--- src/rtl/mem_port_arbiter.sv ---
// ============================================================================
// Module   : mem_port_arbiter
// Purpose  : Shares one memory port between IF and MA with one outstanding
//            transaction, MA priority bounded by an IF starvation limit,
//            store lane formatting and discard of killed fetch responses.
// Revision : 1.0 - initial release
// ============================================================================
`default_nettype none

module mem_port_arbiter #(
  parameter int unsigned MAX_MA_STREAK = 4
) (
  input  logic        clk,
  input  logic        rst_i,
  // instruction fetch
  input  logic        if_req_i,
  input  logic [31:0] if_addr_i,
  input  logic        if_kill_i,
  output logic        if_gnt_o,
  output logic        if_rvalid_o,
  output logic [31:0] if_rdata_o,
  // memory access stage
  input  logic        ma_req_i,
  input  logic        ma_we_i,
  input  logic [31:0] ma_addr_i,
  input  logic [31:0] ma_wdata_i,
  input  logic [1:0]  ma_size_i,
  output logic        ma_gnt_o,
  output logic        ma_rvalid_o,
  output logic [31:0] ma_rdata_o,
  // shared memory port
  output logic        mem_req_o,
  output logic        mem_we_o,
  output logic [31:0] mem_addr_o,
  output logic [31:0] mem_wdata_o,
  output logic [3:0]  mem_be_o,
  input  logic        mem_gnt_i,
  input  logic        mem_rvalid_i,
  input  logic [31:0] mem_rdata_i
);

  localparam logic [1:0] S_IDLE    = 2'd0;
  localparam logic [1:0] S_BUSY_IF = 2'd1;
  localparam logic [1:0] S_BUSY_MA = 2'd2;

  localparam logic [3:0] STREAK_MAX = 4'(MAX_MA_STREAK);

  localparam logic [1:0] SIZE_BYTE = 2'b00;
  localparam logic [1:0] SIZE_HALF = 2'b01;

  logic [1:0]  state_q, state_d;
  logic [3:0]  streak_q, streak_d;
  logic        kill_pend_q, kill_pend_d;

  logic        if_starved;
  logic        ma_sel;
  logic        any_req;
  logic        idle_act;
  logic        launch;
  logic        if_grant;
  logic        ma_grant;
  logic        rsp_if;
  logic        rsp_ma;
  logic        kill_now;

  logic [3:0]  ma_be;
  logic [31:0] ma_wdata_lanes;

  // Fetch address is always word-aligned on the port; the low bits are dropped.
  logic        unused_if_addr_lo;
  assign unused_if_addr_lo = ^if_addr_i[1:0];

  // --------------------------------------------------------------------------
  // Arbitration
  // --------------------------------------------------------------------------
  assign if_starved = if_req_i && (streak_q == STREAK_MAX);
  assign ma_sel     = ma_req_i && !if_starved;
  assign any_req    = if_req_i || ma_req_i;
  assign idle_act   = (state_q == S_IDLE) && !rst_i;
  assign launch     = idle_act && any_req && mem_gnt_i;
  assign ma_grant   = launch && ma_sel;
  assign if_grant   = launch && !ma_sel;

  assign rsp_if     = (state_q == S_BUSY_IF) && mem_rvalid_i && !rst_i;
  assign rsp_ma     = (state_q == S_BUSY_MA) && mem_rvalid_i && !rst_i;

  // A redirect coinciding with the response also discards it: the fetch is stale.
  assign kill_now   = kill_pend_q || if_kill_i;

  // --------------------------------------------------------------------------
  // FSM: state register
  // --------------------------------------------------------------------------
  always_ff @(posedge clk) begin
    if (rst_i) begin
      state_q <= S_IDLE;
    end else begin
      state_q <= state_d;
    end
  end

  // --------------------------------------------------------------------------
  // FSM: next-state logic
  // --------------------------------------------------------------------------
  always_comb begin
    state_d = state_q;
    case (state_q)
      S_IDLE: begin
        if (ma_grant) begin
          state_d = S_BUSY_MA;
        end else if (if_grant) begin
          state_d = S_BUSY_IF;
        end
      end
      S_BUSY_IF: begin
        if (mem_rvalid_i) begin
          state_d = S_IDLE;
        end
      end
      S_BUSY_MA: begin
        if (mem_rvalid_i) begin
          state_d = S_IDLE;
        end
      end
      default: state_d = S_IDLE;
    endcase
  end

  // --------------------------------------------------------------------------
  // FSM: outputs
  // --------------------------------------------------------------------------
  always_comb begin
    mem_req_o   = 1'b0;
    if_gnt_o    = 1'b0;
    ma_gnt_o    = 1'b0;
    if_rvalid_o = 1'b0;
    ma_rvalid_o = 1'b0;
    case (state_q)
      S_IDLE: begin
        mem_req_o = idle_act && any_req;
        if_gnt_o  = if_grant;
        ma_gnt_o  = ma_grant;
      end
      S_BUSY_IF: begin
        if_rvalid_o = rsp_if && !kill_now;
      end
      S_BUSY_MA: begin
        ma_rvalid_o = rsp_ma;
      end
      default: begin
        mem_req_o = 1'b0;
      end
    endcase
  end

  // --------------------------------------------------------------------------
  // Store lane formatting
  // --------------------------------------------------------------------------
  always_comb begin
    ma_be          = 4'b1111;
    ma_wdata_lanes = ma_wdata_i;
    case (ma_size_i)
      SIZE_BYTE: begin
        ma_be          = 4'b0001 << ma_addr_i[1:0];
        ma_wdata_lanes = {4{ma_wdata_i[7:0]}};
      end
      SIZE_HALF: begin
        ma_be          = ma_addr_i[1] ? 4'b1100 : 4'b0011;
        ma_wdata_lanes = {2{ma_wdata_i[15:0]}};
      end
      default: begin
        // Word, and the reserved size encoding, use the full word.
        ma_be          = 4'b1111;
        ma_wdata_lanes = ma_wdata_i;
      end
    endcase
  end

  // --------------------------------------------------------------------------
  // Request field mux
  // --------------------------------------------------------------------------
  always_comb begin
    if (ma_sel) begin
      mem_we_o    = mem_req_o && ma_we_i;
      mem_addr_o  = {ma_addr_i[31:2], 2'b00};
      mem_wdata_o = ma_wdata_lanes;
      mem_be_o    = ma_be;
    end else begin
      mem_we_o    = 1'b0;
      mem_addr_o  = {if_addr_i[31:2], 2'b00};
      mem_wdata_o = 32'h0000_0000;
      mem_be_o    = 4'b1111;
    end
  end

  assign if_rdata_o = mem_rdata_i;
  assign ma_rdata_o = mem_rdata_i;

  // --------------------------------------------------------------------------
  // MA streak counter and fetch kill tracking
  // --------------------------------------------------------------------------
  always_comb begin
    streak_d = streak_q;
    if (if_grant) begin
      streak_d = 4'd0;
    end else if (ma_grant) begin
      if (!if_req_i) begin
        streak_d = 4'd0;
      end else if (streak_q != STREAK_MAX) begin
        streak_d = streak_q + 4'd1;
      end
    end
  end

  always_comb begin
    kill_pend_d = kill_pend_q;
    if (rsp_if) begin
      kill_pend_d = 1'b0;
    end else if (if_kill_i && ((state_q == S_BUSY_IF) || if_grant)) begin
      kill_pend_d = 1'b1;
    end
  end

  always_ff @(posedge clk) begin
    if (rst_i) begin
      streak_q    <= 4'd0;
      kill_pend_q <= 1'b0;
    end else begin
      streak_q    <= streak_d;
      kill_pend_q <= kill_pend_d;
    end
  end

endmodule

`default_nettype wire

--- config.mk ---
export PLATFORM = asap7
export DESIGN_NAME = mem_port_arbiter
export DESIGN_NICKNAME = d
export VERILOG_FILES = /design/src/rtl/mem_port_arbiter.sv
export SDC_FILE = /design/constraint.sdc
export NUM_CORES = 1
export LEC_CHECK = 0
export CAP_MARGIN = 40
export CORE_MARGIN = 2.5
export CORE_UTILIZATION = 55
export CORNER = WC
export DETAILED_ROUTE_END_ITERATION = 8
export DONT_BUFFER_PORTS = 1
export HOLD_SLACK_MARGIN = 15.0
export PLACE_DENSITY = 0.76
export SKIP_LAST_GASP = 1
export SYNTH_ARGS = -nofsm -noshare
export SYNTH_HDL_FRONTEND = slang
export SYNTH_SLANG_ARGS = --single-unit
--- constraint.sdc ---
# times in ps, capacitances in fF
create_clock -name clk -period 360 [get_ports clk]
set_clock_uncertainty 15 [all_clocks]
set_input_delay 36 -clock clk [delete_from_list [all_inputs] [get_ports clk]]
set_output_delay 36 -clock clk [all_outputs]
set_load 2 [all_outputs]
### Word-level counts from Yosys, hierarchy flattened

Index checks and enable logic that the tools add are counted.
Widths: inputs -> output; s select.

* add/subtract/negate cells: 1
* multipliers: 0
* div/mod/pow operators: 0
* order comparisons: 0
* equal/unequal tests: 8
* shifts and indexed selects: 1
* muxes and demuxes: 18
* bitwise gates (word level): 0
* reduce and logical (&&, ||, !) cells: 28

Operators with widths (number)
* $mux 32: 2
* $pmux 32 s2: 1
* $mux 4: 4
* $logic_and 1x1->1: 14
* $pmux 4 s2: 1
* $mux 1: 6
* $mux 2: 3
* $reduce_or 2->1: 3
* $add 4x1->4 const B: 1
* $eq 2x1->1 const B: 2
* $eq 4x3->1 const B: 1
* $logic_not 1->1: 4
* $logic_not 2->1: 2
* $ne 2x1->1 const B: 2
* $ne 4x3->1 const B: 1
* $pmux 2 s2: 1
* $reduce_and 2->1: 2
* $shl 1x2->4 const A: 1
* $logic_or 1x1->1: 3
* $ne 3x3->1 const B: 1
* $eq 2x2->1 const B: 1

* register bits: 7
* bits in latches: 0
* memory bits (writable): 0
* ROM bits: 0
* bits of input ports: 138
* output and inout bits: 138
* logic and storage cells: 59
* memories kept: 0

### Depth between registers and ports, before layout

Gate-level depths: netlist of the first run.

* depth in word-level cells: 9
* gate-level depth with buffers: 6

### Worst setup path after synthesis of the first run

No wires, ideal clock.

* kind: register to output
* start point: reg streak_q[0]
* end point: out mem_wdata_o[29]
* arrival: 326.1 ps
* data required time: 309.0 ps
* slack: -17.1 ps
* stages on the path, launching flop included: 6
* cells stage by stage: DFFHQNx1 AND4x1 AOI21x1 BUFx3 OA211x2 BUFx2

* longest elaborated chain between the ends: 5

Ends and longest elaborated chain
* start, declared: line 52 `logic [3:0] streak_q, streak_d;`
* start signal, assigned: line 228 `streak_q <= streak_d;`
* $eq 4x3->1: line 76 `assign if_starved = if_req_i && (streak_q == STREAK_MAX);`
* $logic_and 1x1->1: line 76
* $logic_not 1->1: line 77 `assign ma_sel = ma_req_i && !if_starved;`
* $logic_and 1x1->1: line 77
* $mux 32: line 182 `if (ma_sel) begin`
* end, declared: line 35 `output logic [31:0] mem_wdata_o,`

Every way passes these cells.

### Final worst setup path of the first run

* start point: reg streak_q[3]
* end point: out mem_addr_o[22]

* longest elaborated chain between the ends: 5

Ends and longest elaborated chain
* $eq 4x3->1: line 76
* $logic_and 1x1->1: line 76
* $logic_not 1->1: line 77
* $logic_and 1x1->1: line 77
* $mux 32: line 182
* end, declared: line 34 `output logic [31:0] mem_addr_o,`

Every way passes these cells.

==> flow_summary_export.csv, run 1 <==
group,metric,value,unit
logic_synthesis,synth_compound_area_share,30.2,%
global_routing,grt_pass1_wl,1420,um
placement,port_buffers,0,
drt,drt_iter0_markers,71,
power,vdd_drop_max,0.663,mV
sta,finalSetupViolCount,69,
power,p_switching,32.6,uW
global_routing,overflow,0,
layout,num_antenna_cells,0,
power,switching_share,37.6,%
drt,drt-pass1-iter-count,3,
power,comb_power_share,60.0,%
global_routing,grt_usage,7.80,%
worst_setup_path,r2r_slack,1,ps
logic_synthesis,avgSynthCellArea,0.0906,um^2
sta,rsz0062_at_grt,"true",
worst_setup_path,cp.arrival,362,ps
logic_synthesis,synthFlopType,"DFFHQNx1",
placement,dp_hpwl,908,um
power,p_int,53.7,uW
drt,drc,0,
worst_setup_path,r2r-end,"streak_q[2]$_SDFFE_PP0P_",
logic_synthesis,synthCells,314,
logic_synthesis,postSynth.asyncResetShare,0,%
cts,insertion_delay,55,ps
sta,hold_viol,0,
logic_synthesis,synth.distinct_cells,26,
outcome,status,"complete, but fails checks",
drt,wl,1050,um
sta,period_needed,413,ps
worst_setup_path,cp-endpoint,"mem_addr_o[22]",
placement,place_congestion,0.514,
logic_synthesis,ys_ff_latch,7,
sta,setup_slack,-53.0,ps
worst_setup_path,crit_required,309,ps
die,dieHeight,12.2,um
logic_synthesis,ys_seq_area_share,7.17,%
cts,htree_levels,1,
die,die_x,12.2,um
sta,tightest_slew,156,ps
cts,cts_tree,"done",
sta,drv_slew,0,
global_routing,grt_start_max_net_pins,42,
die,start_util,59.2,%
drt,ant_nets,0,
cts,root_buffer,"BUFx2",
sta,slew_headroom,51.3,%
power,p_clk_share,18.0,%
sta,timing.hold.ws,21.7,ps
cts,numCtsBuffers,3,
sta,fmax,2420,MHz
die,die_area,149,um^2
job,drv_cap,0,
power,power_density,3450,mW/mm^2
drt,vias_per_cell,7.88,
worst_setup_path,crit_path_start_kind,"flip-flop",
worst_setup_path,r2r.worst_path.cells,6,
worst_setup_path,reg2reg_from,"state_q[1]$_SDFFE_PP0P_",
cts,numClockSinks,7,
die,num_io_pins,276,
die,num_rows,25,
logic_synthesis,synth_xor_area_share,0,%
hold_path,hold_class,"input port to flip-flop",
worst_setup_path,path_max_fanout,41,
power,power.leakage,0.323,uW
placement,pre_cts_ws,8.46,ps
logic_synthesis,synthSimpleGateAreaFrac,34.4,%
cts,clkTransAtPathRegs,24,ps
sta,fin_crit_sh,115,%
layout,area_growth,-11.9,%
outcome,violations,"setup timing",
drt,vias,2331,
worst_setup_path,crit_path_end_kind,"output pin",
cts,clockBufferDepth,2,
logic_synthesis,synth_comb_area_leader,"simple AND/OR/NAND/NOR gates",
drt,wl_per_cell,3.53,um
worst_setup_path,path_class,"flip-flop to output pin",
logic_synthesis,synth_area,28.5,um^2
logic_synthesis,synth_adder_area_share,0,%
layout,nets,385,
die,core_area,48.1,um^2
layout,drive_above_1_share,57.3,%
logic_synthesis,ys.warnings.count,1,
global_routing,grt_pass1_vias,2113,
power,seqPwrFrac,22.0,%
worst_setup_path,startpoint,"streak_q[3]$_SDFFE_PP0P_",
## flip-flops by register name, indices dropped and copies added (netlist names)
signal,flops
kill_pend_q,1
state_q,2
streak_q,4
## worst max-delay path, cell delays in order, from the launching register on
cell      delay, ps
DFFHQNx1         83
AND4x1           58
AOI21x1          26
BUFx10           53
AND2x2           38
AO21x1           45
## per-layer routing
layer	vias to the layer above	track usage, %	part of all wire [%]	routed length, um
M7	-	0	0	0
M6	0	0.985	0.76	8
M5	31	5.10	12	124
M4	130	9.10	25	262
M3	251	11.6	34	352
M2	1093	13.1	28	297
M1	826	-	-	-
## cells in the mapped netlist (2+ instances only)
master | n | share of area (%)
OA21x2 | 19 | 6.8
BUFx3 | 2 | 0.61
NOR2x1 | 2 | 0.61
INVx1 | 16 | 2.5
BUFx2 | 88 | 23
OR3x1 | 7 | 2.2
AOI21x1 | 3 | 1.2
AND5x1 | 3 | 1.2
OR2x2 | 8 | 2.5
AND4x1 | 5 | 1.8
AND3x1 | 5 | 1.5
AO21x1 | 55 | 17
OA211x2 | 10 | 4.1
BUFx6f | 3 | 1.5
DFFHQNx1 | 7 | 7.2
AND2x2 | 71 | 22
## cell type report
type | count | area, um^2
flip-flops and latches | 7 | 2.04
inverters | 16 | 0.714
repair buffers | 21 | 1.94
tie cells | 2 | 0.0875
clock buffers | 4 | 0.292
multi-input cells | 196 | 18.5
well taps | 50 | 1.46
fillers | 251 | 23.1
## what timing repair did
action | in CTS | in global routing
endpoints found under the hold margin | 5 | 0
setup buffers | 4 | 5
setup endpoints to repair | 69 | 71
gates resized for setup | 5 | 4
hold buffers | 4 | 0
pin swaps | 4 | 11
## power groups by stage
stage / logic (uW) / clock network [uW] / registers, uW
3_3_place_gp: 49.7 / 0 / 19.7
2_1_floorplan: 64.5 / 0 / 19.7
4_1_cts: 51.8 / 15.7 / 19.0
3_5_place_dp: 50.1 / 0 / 19.7
5_1_grt: 54.4 / 16.7 / 19.0
6_report: 52.0 / 15.6 / 19.0
## worst min path at each step
stage / from / end / slack, ps / cells after the start
floorplan: rst_i / state_q[0]$_SDFFE_PP0P_ / 54 / 2
global placement: mem_rdata_i[10] / if_rdata_o[10] / 57 / 0
detailed placement: mem_rdata_i[10] / if_rdata_o[10] / 57 / 0
CTS: if_kill_i / kill_pend_q$_SDFFE_PP0P_ / 21 / 3
global route: if_kill_i / kill_pend_q$_SDFFE_PP0P_ / 21 / 3
finish: if_kill_i / kill_pend_q$_SDFFE_PP0P_ / 22 / 3
## per-stage QoR
step	TNS (ps)	std cells	total power, uW	util (%)	instance area [um^2]
after CTS	-1989	292	86.5	51.2	24.6
final	-2165	296	86.6	52.1	25.1
after detailed placement	0	280	69.9	49.0	23.6
after floorplan	-535	315	84.3	-	28.6
after global placement	0	280	69.5	49.0	23.6
after global routing	-3150	296	90.1	52.1	25.1
## cells in the final DEF (no fill, tap or decap)
cell type,n
NOR2x2,1
OA21x2,19
AND4x2,1
OR4x1,1
TIELOx1,2
NOR2x1,2
AO21x2,1
AND3x4,1
NOR3x1,1
AND4x1,4
INVx1,15
OAI21x1,1
BUFx3,4
BUFx2,17
BUFx6f,3
AO21x1,54
BUFx10,1
AOI21x1,3
OA211x2,10
OA31x2,1
NAND2x1,1
DFFHQNx1,7
AND5x1,3
AND3x1,4
AND2x2,71
OR2x2,8
INVx2,1
OR3x1,7
AND2x4,1
NAND2x2,1
## logic make-up after synthesis
kind of cell,count (synthesis)
buffers and inverters,110
and+or+nand+nor,107
AOI/OAI and AO/OA,89
DFF,7
other,1
No activity file was read; power rests on OpenSTA's default activity.
==> run 2: changes to the inputs <==
--- a/config.mk
+++ b/config.mk
@@ -6,11 +6,12 @@
 export NUM_CORES = 1
 export LEC_CHECK = 0
 export CAP_MARGIN = 40
-export CORE_MARGIN = 2.5
+export CORE_MARGIN = 1.2
 export CORE_UTILIZATION = 55
 export CORNER = WC
 export DETAILED_ROUTE_END_ITERATION = 8
 export DONT_BUFFER_PORTS = 1
+export GPL_ROUTABILITY_DRIVEN = 0
 export HOLD_SLACK_MARGIN = 15.0
 export PLACE_DENSITY = 0.76
 export SKIP_LAST_GASP = 1
==> run 2 against run 1 <==
Compared with the run above:
- the run still ends with setup timing unresolved
- sequential share of layout area barely moved
- hold slack worse by 2.9 ps
- via count decreased by 0.13%
- die area is 38% lower
- global-route usage is 1.8 points higher
- critical path depth is the same
- final cell count increased by 0.68%
- total power fell by 1.4%
- non-clock buffer count stayed put
- maximum frequency shrank 0.75%
- clock-buffer cell count did not move
- clock power barely moved
==> flow_summary_export.csv, run 2 (same netlist as run 1, synthesis figures left out) <==
group,metric,value,unit
outcome,status,"complete, but fails checks",
outcome,violations,"setup timing",
die,num_io_pins,276,
global_routing,grt_start_max_net_pins,36,
drt,vias,2328,
sta,fmax,2400,MHz
placement,dpl.cell_count,281,
placement,port_buffers,0,
worst_setup_path,crit_path_end_kind,"output pin",
sta,slew_headroom,51.6,%
worst_setup_path,crit_chain,"AND4x1 > AOI21x1 > BUFx10 > AND2x2 > AO21x1",
layout,largestRegisters,"streak_q (4), state_q (2), kill_pend_q (1)",
drt,drt_iter0_markers,111,
global_routing,grt_usage,9.57,%
sta,drv_slew,0,
cts,clkTransAtPathRegs,25,ps
layout,regMostFlops,"streak_q",
power,power_density,3410,mW/mm^2
global_routing,gr-max-usage-layer,"M3",
placement,dp_hpwl,681,um
power,comb_power_share,59.4,%
power,p_clk_share,18.3,%
worst_setup_path,path_class,"flip-flop to output pin",
power,power.leakage,0.322,uW
power,p_int,53.4,uW
power,p_switching,31.6,uW
die,start_util,56.9,%
sta,setup_slack,-56.1,ps
global_routing,grt_pass1_vias,2239,
sta,finalSetupViolCount,67,
worst_setup_path,cp_slowest_cell,"DFFHQNx1",
die,num_rows,26,
layout,layout_commonest_cell,"AND2x2",
cts,numCtsBuffers,3,
die,core_area,50.0,um^2
worst_setup_path,path_buf_inv,1,
drt,wl,815,um
layout,num_antenna_cells,0,
drt,drt-pass1-iter-count,3,
worst_setup_path,path_max_fanout,35,
sta,rsz0062_at_grt,"true",
drt,vias_per_cell,7.81,
layout,drive_above_1_share,57.3,%
sta,period_needed,416,ps
power,vdd_drop_max,0.757,mV
die,dieHeight,9.59,um
worst_setup_path,crit_path_start_kind,"flip-flop",
worst_setup_path,cp.arrival,365,ps
global_routing,globalRoutem4Util,7.80,%
sta,hold_viol,0,
layout,area_growth,-12.0,%
drt,wl_per_cell,2.73,um
worst_setup_path,crit_required,309,ps
drt,drc,0,
cts,cts_tree,"done",
cts,htree_levels,1,
worst_setup_path,r2r.worst_path.cells,6,
global_routing,grt_pass1_wl,1120,um
global_routing,grt.m2_usage,16.4,%
sta,tightest_slew,155,ps
hold_path,hold_class,"input port to flip-flop",
worst_setup_path,path_depth,5,
job,drv_cap,0,
global_routing,overflow,0,
layout,mostFrequentLayoutCells,"71 x AND2x2, 54 x AO21x1, 19 x OA21x2",
layout,final_cells,298,
cts,clockBufferDepth,2,
worst_setup_path,cpPeakStageDelay,84,ps
die,die_x,9.59,um
power,switching_share,37.1,%
power,seqPwrFrac,22.3,%
hold_path,min_path_cells,3,
layout,nets,385,
placement,pre_cts_ws,11.2,ps
cts,root_buffer,"BUFx2",
drt,ant_nets,0,
die,die_area,92.0,um^2
layout,largest_reg_flops,4,
cts,insertion_delay,56,ps
worst_setup_path,cp_top_family,"simple AND/OR/NAND/NOR gates",
sta,fin_crit_sh,116,%
global_routing,use_m3,17.2,%
cts,numClockSinks,7,
## run 2: changes by cell type in the layout (fill, tap and decap cells not counted)
cell    delta
AND3x2     +2
BUFx3      -2
AND3x1     -1
AND3x4     -1
AND4x1     +1
AND4x2     -1
BUFx2      +1
BUFx5      +1
## run 2: worst reg2reg max path: stages (launching register included)
cell and delay [ps]:
DFFHQNx1 83, BUFx2 37, BUFx2 35, OR3x1 51, AND2x2 37, OR3x1 46, OA211x2 54
## run 2: layout make-up
type                            count  area [um^2]
Fill cell                         283         25.0
Multi-Input combinational cell    196         18.4
Sequential cell                     7         2.04
Timing Repair Buffer               21         1.95
Tap cell                           52         1.52
Inverter                           16        0.714
Clock buffer                        4        0.292
Tie cell                            2       0.0875
## run 2: what timing repair did
| action | 4_1_cts | 5_1_grt |
|---|---|---|
| endpoints found under the hold margin | 5 | 0 |
| gates resized for setup | 4 | 4 |
| setup endpoints to repair | 69 | 70 |
| hold buffers | 4 | 0 |
| setup buffers | 3 | 7 |
| pin swaps | 6 | 4 |
## run 2: layer usage
layer | wire length, um | part of all wire [%] | vias to the layer above
M4 | 176 | 22 | 151
M7 | 0 | 0 | -
M1 | - | - | 826
M3 | 315 | 39 | 254
M2 | 219 | 27 | 1061
M6 | 8 | 0.98 | 0
M5 | 95 | 12 | 36
## run 2: final timing paths
| check | slack (ps) | startpoint | end |
|---|---|---|---|
| worst max-delay path | -56 | streak_q[3]$_SDFFE_PP0P_ | mem_addr_o[4] |
| worst max register to register | -2 | streak_q[1]$_SDFFE_PP0P_ | streak_q[2]$_SDFFE_PP0P_ |
| worst min register to register | 113 | streak_q[2]$_SDFFE_PP0P_ | streak_q[2]$_SDFFE_PP0P_ |
| worst min-delay path | 19 | if_kill_i | kill_pend_q$_SDFFE_PP0P_ |
## run 2: per-stage QoR
| step | cell area (um^2) | setup TNS, ps | total power (uW) | hold slack [ps] | utilization (%) |
|---|---|---|---|---|---|
| floorplan | 28.6 | -535 | 84.3 | 54.2 | - |
| global placement | 23.5 | 0 | 68.2 | 57.1 | 47.0 |
| detailed placement | 23.5 | 0 | 68.5 | 57.1 | 47.0 |
| CTS | 24.5 | -2172 | 85.4 | 19.8 | 49.0 |
| global route | 25.0 | -3039 | 88.6 | 17.4 | 50.0 |
| finish | 25.0 | -2583 | 85.3 | 18.9 | 50.0 |
## run 2: power by group through the flow
stage	clock (uW)	combinational (uW)	sequential, uW
6_report	15.6	50.7	19.0
2_1_floorplan	0	64.5	19.7
4_1_cts	15.9	50.5	19.0
3_3_place_gp	0	48.5	19.7
3_5_place_dp	0	48.7	19.7
5_1_grt	16.7	52.9	19.0
